**src/rtl/alu_seq.sv**
```systemverilog
// Sequential WIDTH-bit ALU with a shift-add multiplier, an accumulator and valid/ready handshakes.
// Define ALU_SAT_EN to saturate ADD, SUB and ACC instead of wrapping.
`timescale 1ns/1ps
module alu_seq #(
   parameter int WIDTH = 4
) (
   input  logic                 clk,
   input  logic                 rst,
   input  logic                 in_valid,
   output logic                 in_ready,
   input  logic [2:0]           sel,
   input  logic [WIDTH-1:0]     a,
   input  logic [WIDTH-1:0]     b,
   output logic                 out_valid,
   input  logic                 out_ready,
   output logic [2*WIDTH-1:0]   result,
   output logic                 carry,
   output logic                 greater,
   output logic                 lesser,
   output logic                 equal,
   output logic                 zero
);

   localparam int CNT_W = $clog2(WIDTH) + 1;
   localparam int RW    = 2 * WIDTH;

   typedef enum logic [1:0] {IDLE, BUSY, DONE} state_t;
   typedef enum logic [2:0] {
      OP_AND = 3'b000,
      OP_ADD = 3'b001,
      OP_SUB = 3'b010,
      OP_CMP = 3'b011,
      OP_OR  = 3'b100,
      OP_XOR = 3'b101,
      OP_MUL = 3'b110,
      OP_ACC = 3'b111
   } op_t;

   state_t             state;
   logic [WIDTH-1:0]   acc;
   logic [CNT_W-1:0]   cnt;
   logic [RW-1:0]      mcand;
   logic [WIDTH-1:0]   mplier;
   logic [RW-1:0]      prod;

   logic [WIDTH:0]     add_s;
   logic [WIDTH:0]     sub_s;
   logic [WIDTH:0]     acc_s;
   logic [WIDTH-1:0]   acc_nxt;
   logic [WIDTH-1:0]   op_res;
   logic               op_carry;
   logic [RW-1:0]      prod_nxt;
   logic               accept;

   assign in_ready = (state == IDLE) || (state == DONE && out_ready);
   assign accept   = in_valid && in_ready;

   always_comb begin
      add_s = {1'b0, a} + {1'b0, b};
      sub_s = {1'b0, a} - {1'b0, b};
      acc_s = {1'b0, acc} + {1'b0, a};
`ifdef ALU_SAT_EN
      acc_nxt = acc_s[WIDTH] ? '1 : acc_s[WIDTH-1:0];
`else
      acc_nxt = acc_s[WIDTH-1:0];
`endif
      op_res   = '0;
      op_carry = 1'b0;
      case (op_t'(sel))
         OP_AND: op_res = a & b;
         OP_ADD: begin
            op_carry = add_s[WIDTH];
`ifdef ALU_SAT_EN
            op_res = add_s[WIDTH] ? '1 : add_s[WIDTH-1:0];
`else
            op_res = add_s[WIDTH-1:0];
`endif
         end
         OP_SUB: begin
            // bit WIDTH of the extended difference is the borrow, i.e. a < b
            op_carry = sub_s[WIDTH];
`ifdef ALU_SAT_EN
            op_res = sub_s[WIDTH] ? '0 : sub_s[WIDTH-1:0];
`else
            op_res = sub_s[WIDTH-1:0];
`endif
         end
         OP_CMP: op_res = '0;
         OP_OR:  op_res = a | b;
         OP_XOR: op_res = a ^ b;
         OP_ACC: begin
            op_res   = acc_nxt;
            op_carry = acc_s[WIDTH];
         end
         default: op_res = '0;
      endcase
      prod_nxt = mplier[0] ? (prod + mcand) : prod;
   end

   always_ff @(posedge clk) begin
      if (rst) begin
         state     <= IDLE;
         out_valid <= 1'b0;
         result    <= '0;
         carry     <= 1'b0;
         greater   <= 1'b0;
         lesser    <= 1'b0;
         equal     <= 1'b0;
         zero      <= 1'b0;
         acc       <= '0;
         cnt       <= '0;
         mcand     <= '0;
         mplier    <= '0;
         prod      <= '0;
      end else begin
         case (state)
            BUSY: begin
               prod   <= prod_nxt;
               mcand  <= mcand << 1;
               mplier <= mplier >> 1;
               cnt    <= cnt - CNT_W'(1);
               if (cnt == CNT_W'(1)) begin
                  state     <= DONE;
                  out_valid <= 1'b1;
                  result    <= prod_nxt;
                  zero      <= (prod_nxt == '0);
               end
            end
            DONE: begin
               if (out_ready && !in_valid) begin
                  state     <= IDLE;
                  out_valid <= 1'b0;
               end
            end
            default: ;
         endcase

         // accept only happens from IDLE or DONE, so it never collides with the BUSY branch
         if (accept) begin
            greater <= (a > b);
            lesser  <= (a < b);
            equal   <= (a == b);
            if (op_t'(sel) == OP_MUL) begin
               state     <= BUSY;
               out_valid <= 1'b0;
               carry     <= 1'b0;
               mcand     <= {{WIDTH{1'b0}}, a};
               mplier    <= b;
               prod      <= '0;
               cnt       <= CNT_W'(WIDTH);
            end else begin
               state     <= DONE;
               out_valid <= 1'b1;
               result    <= {{WIDTH{1'b0}}, op_res};
               carry     <= op_carry;
               zero      <= (op_res == '0);
               if (op_t'(sel) == OP_ACC)
                  acc <= acc_nxt;
            end
         end
      end
   end

endmodule

```
**config.mk**
```make
export PLATFORM = asap7
export DESIGN_NAME = alu_seq
export DESIGN_NICKNAME = d
export VERILOG_FILES = /design/src/rtl/alu_seq.sv
export SDC_FILE = /design/constraint.sdc
export NUM_CORES = 1
export LEC_CHECK = 0
export BUFFER_PORTS_ARGS = -buffer_cell BUFx2_ASAP7_75t_R
export CAP_MARGIN = 20
export CORE_MARGIN = 1.2
export CORE_UTILIZATION = 47
export CORNER = BC
export DETAILED_ROUTE_END_ITERATION = 7
export GPL_TIMING_DRIVEN = 0
export PLACE_DENSITY = 0.7
export SETUP_SLACK_MARGIN = 5.0
export SYNTH_ARGS = -nofsm -noshare
export SYNTH_HDL_FRONTEND = slang
export SYNTH_SLANG_ARGS = --single-unit
```
**constraint.sdc**
```tcl
# times in ps, capacitances in fF
create_clock -name clk -period 250 [get_ports clk]
set_input_delay 50 -clock clk [delete_from_list [all_inputs] [get_ports clk]]
set_output_delay 50 -clock clk [all_outputs]
set_load 1 [all_outputs]
```
* Yosys cells after proc, flatten, opt, wreduce, memory -nomap -nowiden
Cells that the tools add are included.
** Cells by class
- Add/sub/neg operators :: 5
- Multiply operators :: 0
- Divide/modulo/power cells :: 0
- $lt $le $gt $ge :: 2
- Eq/ne operators :: 12
- Shift-type cells :: 0
- Mux-type cells :: 34
- Bitwise operators :: 4
- Reduce and logical (&&, ||, !) cells :: 12
** Operators with widths (number)
- 2-to-1 mux 8 bit :: 11
- case mux 4 bit (6 select lines) :: 1
- equality test 3 bit (second input constant) :: 4
- 2-to-1 mux 4 bit :: 3
- adder 4 x 4 -> 5 bit :: 2
- 2-to-1 mux 1 bit :: 9
- 2-to-1 mux 3 bit :: 3
- adder 8 bit :: 1
- logical NOT 8 bit :: 1
- 2-to-1 mux 2 bit :: 4
- equality test 3 x 1 -> 1 bit (second input constant) :: 2
- AND reduction 3 bit :: 2
- subtractor 4 x 4 -> 5 bit :: 1
- AND 4 bit :: 1
- equality test 4 bit :: 1
- > comparator 4 bit :: 1
- logical NOT 4 bit :: 1
- less-than comparator 4 bit :: 1
- OR 4 bit :: 1
- case mux 2 bit (2 select lines) :: 1
- bitwise XOR 4 bit :: 1
- equality test 3 x 2 -> 1 bit (second input constant) :: 1
- logical AND 1 bit :: 3
- logical NOT 3 bit :: 1
- 12 further kinds :: 12
** Storage, ports and cells
- Bits in registers :: 43
- Bits in latches :: 0
- Bits in writable memories :: 0
- Memory bits (read-only) :: 0
- Input port bits :: 15
- Word-level logic and storage cells :: 82
- Memories :: 0

* Longest topological paths before layout
Gate-level depths: netlist of run 1.
- Word-level depth :: 7
- Depth in mapped cells :: 11
- Gate-level depth less buffers :: 10

* Least setup slack after synthesis of run 1
OpenSTA, ideal clock, no wires.
- Kind :: input to register
- From :: in a[0]
- To :: reg zero
- Setup time :: 15.2 ps
- Data arrival time :: 265.5 ps
- Path slack :: -30.7 ps
- Stages :: 10
- Cell sequence :: BUFx2 -> AND2x2 -> FAx1 -> FAx1 -> XOR2x2 -> XNOR2x2 -> AO221x1 -> OR4x1 -> AOI21x1 -> AO31x2
** Between the ends
- Cells in the longest elaborated chain, start to end :: 5
- Elaborated cells between the ends (all ways) :: 10
- Those cells by class :: 3 x add/sub; 3 x mux; 3 x bitwise; 1 x reduce/logical
** Ends and longest elaborated chain
- start, declared :: RTL line 12 : input logic [WIDTH-1:0] a,
- adder 4 x 4 -> 5 bit (tied with other cells) :: RTL line 61 : acc_s = {1'b0, acc} + {1'b0, a};
- case mux 4 bit (6 select lines) (*) :: RTL line 69 : case (op_t'(sel))
- logical NOT 4 bit (*) :: RTL line 156 : zero <= (op_res == '0);
- 2-to-1 mux 1 bit (*) :: RTL line 143 : if (op_t'(sel) == OP_MUL) begin
- 2-to-1 mux 1 bit (*) :: RTL line 139 : if (accept) begin
- end signal, assigned :: RTL line 126 : zero <= (prod_nxt == '0);
- end signal, assigned :: RTL line 156
- end, declared :: RTL line 21 : output logic zero
Every way passes the cells marked *; elsewhere a longest branch is shown, timed or not.
A chain may end at the register's enable or synchronous reset.

* Final worst setup path of run 1
- From :: reg acc[0]
- To :: reg zero
** Between the ends
- Cells in the longest elaborated chain, start to end :: 5
** Ends and longest elaborated chain
- start, declared :: RTL line 40 : logic [WIDTH-1:0] acc;
- start signal, assigned :: RTL line 158 : acc <= acc_nxt;
- adder 4 x 4 -> 5 bit :: RTL line 61
- case mux 4 bit (6 select lines) :: RTL line 69
- logical NOT 4 bit :: RTL line 156
- 2-to-1 mux 1 bit :: RTL line 143
- 2-to-1 mux 1 bit :: RTL line 139
No other way between the ends.

==> impl_results.md, run 1 <==
* Sequential fraction of the synthesis area at 27.7%
* Vias at 3,089
* Largest net degree at the start of global routing at 14
* CP required at 285 ps
* Post-Synthesis Cell Area at 44.1 um^2
* Total grt overflow at 0
* Longest Clk Path Bufs at 2
* Yosys top cell by area: DFFHQNx1
* Global placer's final weighted congestion at roughly 0.57
* R2r startpoint: acc[0]$_SDFFE_PP0P_
* Peak per-stage delay on the critical path at 44 ps
* Syn. warnings at 1
* CTS Buf Count at 5
* Post-synth top area share at 27.7%
* Syn_nets at roughly 370
* Core area at 90.8 um^2
* I/O Buffers at 22
* Area growth, synth to finish at 11.5%
* Worst-path clk slew at roughly 33 ps
* WHS Path Cells at 2
* Cell Pwr Density at ~12,000 nW/um^2
* Synth area leaders: DFFHQNx1 (28%), OA211x2 (6.1%), AND2x2 (5.9%)
* Worst Clk Skew at ~5.2 ps
* Most used DFF post-synth: DFFHQNx1
* Worst Hold Class: input port to register
* Worst Path Buf+Inv at 1
* Layout Cells excl Fill at 456
* Slowest CP cell: DFFHQNx1
* # setup viols final at 4
* DR iter-0 viols at 50
* Worst slew pin tran at a little under 50 ps
* Pleak at 0.0346 uW
* WL M2 at 328 um
* Yosys cell types at 37
* Sink Count at 42
* Post-Place Cells at approximately 450
* Async set or reset register ratio after synthesis at 0%
* CP Launch Type: register
* Violated checks: setup timing
* Max_cap viols at 0
* Crit path to: zero$_SDFF_PP0_
* Share of cells above drive strength 1 at 46.6%
* Highest clock rate at 3830 MHz
* Crit. path cell count at 10
* M3 WL post-DR at 444 um
* Cell mode on critical path: FAx1
* Drt total wl at 847 um
* Place WS at -36.2 ps
* Die Width at 12.1 um
* Filler cells at between 500 and 600
* M4 Wirelength at around 56 um
* RR Endpoint: zero$_SDFF_PP0_
* Pins Over Slew Limit at 0
* Length in cells of the worst reg-to-reg path at 10
* Final nets at ~410
* Critical path class: register to register
* Most common cell in the synthesized netlist: INVx1
* CTS root buffer: BUFx2
* Die height at between 10 and 15 um
* DR vias/cell at 6.77
* Synth Instances at ~350
* Post-synth top cells: INVx1 (43), DFFHQNx1 (42), AND2x2 (30)
* Critical path, cell by cell: INVx1, AND2x4, FAx1, FAx1, XOR2x2, XNOR2x2, AO221x1, OR4x1, AOI21x1, AO31x2
* GRT Util Overall at approximately 7%
* H-tree Lvls at 2
* First-pass GRT wire length at 1380 um
* Worst vdd ir at 0.00275 V
* Final Hold Vio Count at 0
* Final Critical Period at 261 ps
* Initial Util at 48.6%
* Worst Setup SP: acc[0]$_SDFFE_PP0P_
* ANT nets after route at 0
* Period utilisation layout at 104%
* Crit-path max FO at 2
* RSZ-0062 raised after global routing: yes
* Max_slew headroom at 84.5%
* R2R setup slack at -11 ps
* CP endpoint kind: register
* WL/cell at 1.86 um
* Die area at 146 um^2
* CTS tree: done
* Status: finished with violations
* CP arrival at slightly below 300 ps
* DRC at 0
* Flops & latches, synth at 42
* Vias in the first global route at 2,954
* Mean Syn Cell Area at 0.125 um^2
* HPWL after DPL at 646 um
* TritonRoute pass-1 iters at 4
* Ports at 30
* CP top delay family: XOR/XNOR gates
* Clock latency on the worst-skew pair at 42 ps
* Ant diodes at 0
* # hold bufs at CTS at 0
* Post-route setup slack at -11.2 ps
* FP Rows at 35
[per-stage QoR]
stage	total power, uW	utilization [%]	TNS (ps)	hold slack (ps)	area, um^2
finish	607	54.2	-22.7	22.5	49.2
global route	624	54.2	-53.0	20.4	49.2
CTS	609	54.2	-18.6	21.4	49.2
detailed placement	441	52.9	-67.1	44.7	48.0
global placement	440	52.9	-59.1	44.6	48.0
floorplan	417	-	-22.3	42.7	44.4
[logic make-up after synthesis]
logic type	share of synthesized area (%)
simple gates	24.1
compound gates	21.8
buf+inv	8.88
flops	27.7
xor+xnor	11.4
fa+ha+maj	6.04
[how the worst min path moves through the flow]
stage                               from                     end  slack [ps]
finish                               rst  out_valid$_SDFFE_PP0P_          23
global route                         rst    mplier[3]$_SDFF_PP0_          20
CTS                                  rst    mplier[3]$_SDFF_PP0_          21
detailed placement  mplier[3]$_SDFF_PP0_    mplier[3]$_SDFF_PP0_          45
global placement    mplier[3]$_SDFF_PP0_    mplier[3]$_SDFF_PP0_          45
floorplan           mplier[3]$_SDFF_PP0_    mplier[3]$_SDFF_PP0_          43
[worst register-to-register path: stages, from the launching register on]
cell,delay (ps)
DFFHQNx1,44
INVx1,13
AND2x4,16
FAx1,18
FAx1,28
XOR2x2,33
XNOR2x2,25
AO221x1,23
OR4x1,27
AOI21x1,10
AO31x2,19
[registers in the layout, summed over array words and instances, names as in the netlist, 3 cells and up]
name / flops
mcand: 8
mplier: 4
result: 8
prod: 8
cnt: 3
acc: 4
[report_power, final]
group	internal, uW	switching [uW]	total (uW)
clock network	83.9	91.4	175
registers	268	9.22	278
logic	81.6	72.9	155
[area by class of cell]
| class | count | area, um^2 | share of cell area [%] |
|---|---|---|---|
| inverters | 44 | 1.94 | 3.94 |
| clock inverters | 1 | 0.0729 | 0.148 |
| clock buffers | 7 | 0.831 | 1.69 |
| well taps | 70 | 2.04 | 4.15 |
| flip-flops and latches | 42 | 12.3 | 24.9 |
| multi-input cells | 246 | 28.0 | 57.0 |
| plain buffers | 21 | 2.17 | 4.41 |
| repair buffers | 25 | 1.87 | 3.79 |
[layer usage]
layer,up-vias,part of all wire (%),GRT usage (%)
M6,0,0,0
M3,157,52,15.7
M5,0,2.0,1.66
M7,-,0,0
M4,22,6.6,1.88
M2,1677,39,15.2
M1,1233,-,-
[cell usage in the layout, fill, tap and decap left out, types with 11 or more instances in the layout]
cell,count
XOR2x2,13
NOR2x1,15
OR3x1,11
NAND2x1,26
BUFx2,38
AO21x1,16
AND3x1,14
OA21x2,15
OA211x2,23
XNOR2x2,15
INVx1,43
MAJx2,11
AND2x2,29
DFFHQNx1,41
[timing repair]
item / in CTS / in global routing
setup endpoints to repair: 4 / 4
pin swaps: 1 / 2
setup buffers: 3 / 0
resized for setup: 1 / 0
hold endpoints to repair: 0 / 0
Power figures use the tool's default switching activity.
==> run 2, diff against run 1 <==
--- a/config.mk
+++ b/config.mk
@@ -8,11 +8,12 @@
 export BUFFER_PORTS_ARGS = -buffer_cell BUFx2_ASAP7_75t_R
 export CAP_MARGIN = 20
 export CORE_MARGIN = 1.2
-export CORE_UTILIZATION = 47
+export CORE_UTILIZATION = 56
 export CORNER = BC
+export CTS_BUF_LIST = BUFx2_ASAP7_75t_R
 export DETAILED_ROUTE_END_ITERATION = 7
 export GPL_TIMING_DRIVEN = 0
-export PLACE_DENSITY = 0.7
+export PLACE_DENSITY = 0.8
 export SETUP_SLACK_MARGIN = 5.0
 export SYNTH_ARGS = -nofsm -noshare
 export SYNTH_HDL_FRONTEND = slang
==> impl_results.md, run 2 (synthesized netlist as in run 1, its figures left out) <==
* Crit-path max FO at 2 (unchanged)
* Violated checks: setup timing
* Ant diodes at 0 (unchanged)
* CTS tree: done
* Max_cap viols at 0 (unchanged)
* Ports at 30 (unchanged)
* FP Rows at 32 (-8.6%)
* Layout Cells excl Fill at 454 (-0.44%)
* Max_slew headroom at 83.9% (-0.62 points)
* Largest net degree at the start of global routing at 15 (+1)
* Place WS at -36.2 ps (+0.0298 ps)
* Vias at 3,116 (+0.87%)
* I/O Buffers at 22 (unchanged)
* DR vias/cell at 6.86 (+1.3%)
* First-pass GRT wire length at 1330 um (-3.7%)
* Most frequent cells in the layout: INVx1 (41), DFFHQNx1 (41), BUFx2 (38)
* Initial Util at 58.1% (+9.4 points)
* Total grt overflow at 0 (unchanged)
* Top flop regs: mcand x8, prod x8, result x8
* R2r startpoint: acc[0]$_SDFFE_PP0P_
* Status: finished with violations
* WL/cell at 1.81 um (-2.6%)
* R2R setup slack at -11 ps (about the same)
* CTS Buf Count at 5 (unchanged)
* Clock latency on the worst-skew pair at 43 ps (about the same)
* Longest Clk Path Bufs at 2 (unchanged)
* TritonRoute pass-1 iters at 2 (-2)
* Sink Count at 42 (unchanged)
* CTS root buffer: BUFx2
* Period utilisation layout at 104% (-0.23 points)
* Pins Over Slew Limit at 0 (unchanged)
* Global placer's final weighted congestion at 0.572 (+1.1%)
* Worst vdd ir at 0.00351 V (+28%)
* Core area at 76.0 um^2 (-16%)
* # hold bufs at CTS at 0 (unchanged)
* RR Endpoint: zero$_SDFF_PP0_
* CP Launch Type: register
* Length in cells of the worst reg-to-reg path at 10 (unchanged)
* Highest clock rate at 3840 MHz (+0.22%)
* Post-Place Cells at 439 (-1.3%)
* Die height at 11.3 um (-6.7%)
* Crit path to: zero$_SDFF_PP0_
* Final nets at 410 (+0.99%)
* Die area at 127 um^2 (-13%)
* Area growth, synth to finish at 11.3%
* GRT Util Overall at 8.17% (+1.0 points)
* Die Width at 11.3 um (-6.7%)
* Critical path class: register to register
* Worst Clk Skew at 4.72 ps (-0.446 ps)
* Share of cells above drive strength 1 at 47.9% (+1.3 points)
* Filler cells at 428 (-15%)
* Worst-path clk slew at 35 ps (about the same)
* Placed cell areas at 47.9 um^2 (-0.36%)
* HPWL after DPL at 630 um (-2.6%)
* Worst hold margin at 20.9 ps (-1.67 ps)
* Final Critical Period at 261 ps (-0.585 ps)
* Drt total wl at 821 um (-3.1%)
* ANT nets after route at 0 (unchanged)
* RSZ-0062 raised after global routing: yes
* Post-route setup slack at -10.6 ps (+0.585 ps)
* Worst Setup SP: acc[0]$_SDFFE_PP0P_
* Cell Pwr Density at 11,500 nW/um^2 (-6.7%)
* CP arrival at 296 ps (about the same)
* CP endpoint kind: register
* Setup TNS at -12.9 ps (+9.79 ps)
* # setup viols final at 2 (-2)
* Worst Hold Class: input port to register
* DRC at 0 (unchanged)
* DR iter-0 viols at 63 (+26%)
* Final Hold Vio Count at 0 (unchanged)
* H-tree Lvls at 2 (unchanged)
* Cell area after layout at 49.1 um^2 (-0.15%)
* CP required at 285 ps (about the same)
* Pleak at 0.0350 uW (+0.94%)
* Worst slew pin tran at 51.6 ps (+1.97 ps)
* Vias in the first global route at 2,868 (-2.9%)
run 2: cell count changes in the layout (fill, tap and decap cells not counted):
cell    change
BUFx3       +4
BUFx12      -2
INVx1       -2
INVx2       +2
AO21x1      -1
AO21x2      +1
INVx3       +1
INVx5       +1
run 2: worst min-delay path by stage:
stage	start	endpoint	slack [ps]	depth (start not counted)
2_1_floorplan	mplier[3]$_SDFF_PP0_	mplier[3]$_SDFF_PP0_	43	2
3_3_place_gp	mplier[3]$_SDFF_PP0_	mplier[3]$_SDFF_PP0_	44	2
3_5_place_dp	mplier[3]$_SDFF_PP0_	mplier[3]$_SDFF_PP0_	45	2
4_1_cts	rst	mplier[3]$_SDFF_PP0_	20	2
5_1_grt	rst	result[1]$_SDFF_PP0_	20	2
6_report	rst	out_valid$_SDFFE_PP0P_	21	2
run 2: layout make-up:
class	instances	area (um^2)	share of cell area [%]
buffer	21	2.17	4.42
sequential	42	12.3	24.9
clock buffer	5	0.365	0.742
timing repair buffer	29	2.22	4.51
tap	64	1.87	3.80
clock inverter	3	0.248	0.504
inverter	44	1.97	4.00
multi-input combinational	246	28.1	57.1
run 2: worst max-delay path, stage by stage (launching register included):
cell and delay [ps]:
DFFHQNx1 44, INVx1 11, AND2x4 16, FAx1 20, FAx1 46, AND3x1 17
AO21x1 16, AO221x1 24, OR4x1 30, AOI21x1 10, AO31x2 19
run 2: what timing repair did:
| item | 4_1_cts | 5_1_grt |
|---|---|---|
| gates cloned | 0 | 0 |
| setup endpoints to repair | 4 | 4 |
| pin swaps | 3 | 0 |
| setup buffers | 7 | 0 |
| resized for setup | 4 | 0 |
run 2: stage by stage:
stage | utilization [%] | power [uW]
3_5_place_dp | 62.9 | 441
2_1_floorplan | - | 417
6_report | 64.6 | 566
4_1_cts | 64.6 | 567
3_3_place_gp | 62.9 | 440
5_1_grt | 64.6 | 581
run 2: power breakdown:
part / switching [uW] / leakage (uW) / internal (uW) / total (uW)
Clock: 96.5 / 0.000397 / 35.8 / 132
Combinational: 73.7 / 0.0276 / 82.8 / 157
Sequential: 8.92 / 0.00693 / 268 / 277
Total: 179 / 0.0350 / 387 / 566
run 2: routing by layer:
metal / up-vias / global-route usage (%) / wire length [um]
M6: 0 / 0 / 0
M1: 1243 / - / -
M5: 0 / 2.16 / 18
M3: 150 / 17.6 / 424
M7: - / 0 / 0
M2: 1702 / 17.6 / 321
M4: 21 / 2.02 / 57
==> run 3, diff against run 2 <==
--- a/config.mk
+++ b/config.mk
@@ -13,7 +13,7 @@
 export CTS_BUF_LIST = BUFx2_ASAP7_75t_R
 export DETAILED_ROUTE_END_ITERATION = 7
 export GPL_TIMING_DRIVEN = 0
-export PLACE_DENSITY = 0.8
+export PLACE_DENSITY = 0.81
 export SETUP_SLACK_MARGIN = 5.0
 export SYNTH_ARGS = -nofsm -noshare
 export SYNTH_HDL_FRONTEND = slang
==> impl_results.md, run 3 (synthesized netlist as in run 1, its figures left out) <==
* Status: finished with violations
* Violated checks: setup timing
* Commonest non-fill, non-tap cell in the layout: INVx1
* WL/cell at 1.83 um (+0.95%)
* Ports at 30 (unchanged)
* CTS Buf Count at 5 (unchanged)
* Final Critical Period at 257 ps (-3.47 ps)
* TritonRoute pass-1 iters at 3 (+1)
* M4 Wirelength at 61 um (+7.0%)
* M3 WL post-DR at 440 um (+3.8%)
* Ant diodes at 0 (unchanged)
* Worst-path clk slew at 31 ps (-4 ps)
* Worst Hold Class: input port to register
* H-tree Lvls at 2 (unchanged)
* Top flop regs: mcand x8, prod x8, result x8
* Post-route setup slack at -7.16 ps (+3.47 ps)
* Max_slew headroom at 83.9% (about the same)
* Pins Over Slew Limit at 0 (unchanged)
* Critical path class: register to register
* Period utilisation layout at 103% (-1.4 points)
* Vias at 3,088 (-0.90%)
* Final Power at 564 uW (-0.33%)
* Worst hold margin at 21.5 ps (+0.665 ps)
* RR Endpoint: zero$_SDFF_PP0_
* Initial Util at 58.1% (unchanged)
* HPWL after DPL at 647 um (+2.7%)
* # hold bufs at CTS at 0 (unchanged)
* Most frequent cells in the layout: INVx1 (42), DFFHQNx1 (41), BUFx2 (38)
* ANT nets after route at 0 (unchanged)
* Crit-path max FO at 2 (unchanged)
* Worst vdd ir at 0.00330 V (-6.1%)
* RSZ-0062 raised after global routing: yes
* Die Width at 11.3 um (unchanged)
* Share of cells above drive strength 1 at 47.6% (-0.39 points)
* Worst hold endpoint: mplier[3]$_SDFF_PP0_
* Clk pwr share at 23.2% (-0.2 points)
* R2R setup slack at -7 ps (+3 ps)
* CP endpoint kind: register
* Pleak at 0.0348 uW (-0.45%)
* Comb pwr share at 27.7% (about the same)
* GRT Util Overall at 8.27% (+0.096 points)
* R2r startpoint: acc[0]$_SDFFE_PP0P_
* Clock latency on the worst-skew pair at 42 ps (about the same)
* # setup viols final at 1 (-1)
* Seq pwr share at 49.1% (about the same)
* Worst Clk Skew at 4.86 ps (+0.139 ps)
* Place WS at -37.7 ps (-1.51 ps)
* Setup TNS at -7.16 ps (+5.78 ps)
* Hold_sp: rst
* Area growth, synth to finish at 11.1%
* Longest Clk Path Bufs at 2 (unchanged)
* Psw at 178 uW (-0.90%)
* P_int at 387 uW (about the same)
* Die area at 127 um^2 (unchanged)
* DR vias/cell at 6.82 (-0.68%)
* Cell Pwr Density at 11,500 nW/um^2 (-0.12%)
* Vias in the first global route at 2,939 (+2.5%)
* Final Hold Vio Count at 0 (unchanged)
* Core area at 76.0 um^2 (unchanged)
* WL M2 at 309 um (-3.7%)
* CP arrival at 291 ps (-4 ps)
* DRC at 0 (unchanged)
* WHS Path Cells at 2 (unchanged)
* CTS root buffer: BUFx2
* Drt total wl at 827 um (+0.73%)
* I/O Buffers at 22 (unchanged)
* Sink Count at 42 (unchanged)
* Final nets at 409 (-0.24%)
* Highest clock rate at 3890 MHz (+1.3%)
* DR iter-0 viols at 74 (+17%)
* FP Rows at 32 (unchanged)
* Max_cap viols at 0 (unchanged)
* Die height at 11.3 um (unchanged)
* CP required at 284 ps (about the same)
* First-pass GRT wire length at 1360 um (+2.0%)
* CTS tree: done
* CP Launch Type: register
* Global placer's final weighted congestion at 0.575 (+0.45%)
* Length in cells of the worst reg-to-reg path at 10 (unchanged)
* Switching share of power at 31.5% (-0.18 points)
* Total grt overflow at 0 (unchanged)
* Worst slew pin tran at 51.4 ps (-0.182 ps)
* Largest net degree at the start of global routing at 15 (unchanged)
==> run 3: cell count changes in the layout (fill, tap and decap cells not counted) <==
cell,previous run,this run
BUFx3,10,9
INVx1,41,42
INVx2,3,2
==> run 3: cell type report <==
class	instances	area, um^2
repair buffers	28	2.13
fillers	416	27.0
well taps	64	1.87
inverters	44	1.95
clock buffers	5	0.365
clock inverters	3	0.248
flip-flops and latches	42	12.3
multi-input cells	246	28.1
plain buffers	21	2.17
==> run 3: stage by stage <==
stage | util (%) | instance area, um^2 | std cells
4_1_cts | 64.5 | 49.0 | 453
2_1_floorplan | - | 44.4 | 353
5_1_grt | 64.5 | 49.0 | 453
3_5_place_dp | 62.9 | 47.9 | 439
6_report | 64.5 | 49.0 | 453
3_3_place_gp | 62.9 | 47.9 | 439
==> run 3: how the worst max path moves through the flow <==
stage	startpoint	to	cells past startpoint
2_1_floorplan	a[0]	zero$_SDFF_PP0_	10
3_3_place_gp	a[1]	zero$_SDFF_PP0_	10
3_5_place_dp	a[1]	zero$_SDFF_PP0_	10
4_1_cts	acc[0]$_SDFFE_PP0P_	zero$_SDFF_PP0_	10
5_1_grt	acc[0]$_SDFFE_PP0P_	zero$_SDFF_PP0_	10
6_report	acc[0]$_SDFFE_PP0P_	zero$_SDFF_PP0_	10
==> run 3: layer usage <==
layer / GRT usage, % / vias to the layer above / share of wire (%)
M1: - / 1239 / -
M2: 17.2 / 1684 / 37
M3: 18.4 / 144 / 53
M4: 2.15 / 21 / 7.4
M5: 1.80 / 0 / 1.8
M6: 0 / 0 / 0
M7: 0 / - / 0
==> run 3: what timing repair did <==
action / in CTS / in global routing
resized for setup: 3 / 0
setup buffers: 6 / 0
setup endpoints to repair: 4 / 4
endpoints found under the hold margin: 0 / 0
pin swaps: 2 / 0
==> run 3: critical path, cell delays in order, from the launching register on <==
cell and delay [ps]:
DFFHQNx1 44, INVx1 11, AND2x4 16, FAx1 20, FAx1 25, XOR2x2 31, XNOR2x2 25, AO221x1 23
OR4x1 27, AOI21x1 10, AO31x2 19
==> run 3: power groups by stage <==
stage / clock (uW) / sequential (uW) / combinational (uW)
after floorplan: 0 / 286 / 131
after global placement: 0 / 287 / 152
after detailed placement: 0 / 288 / 154
after CTS: 131 / 277 / 156
after global routing: 139 / 278 / 163
final: 131 / 277 / 156
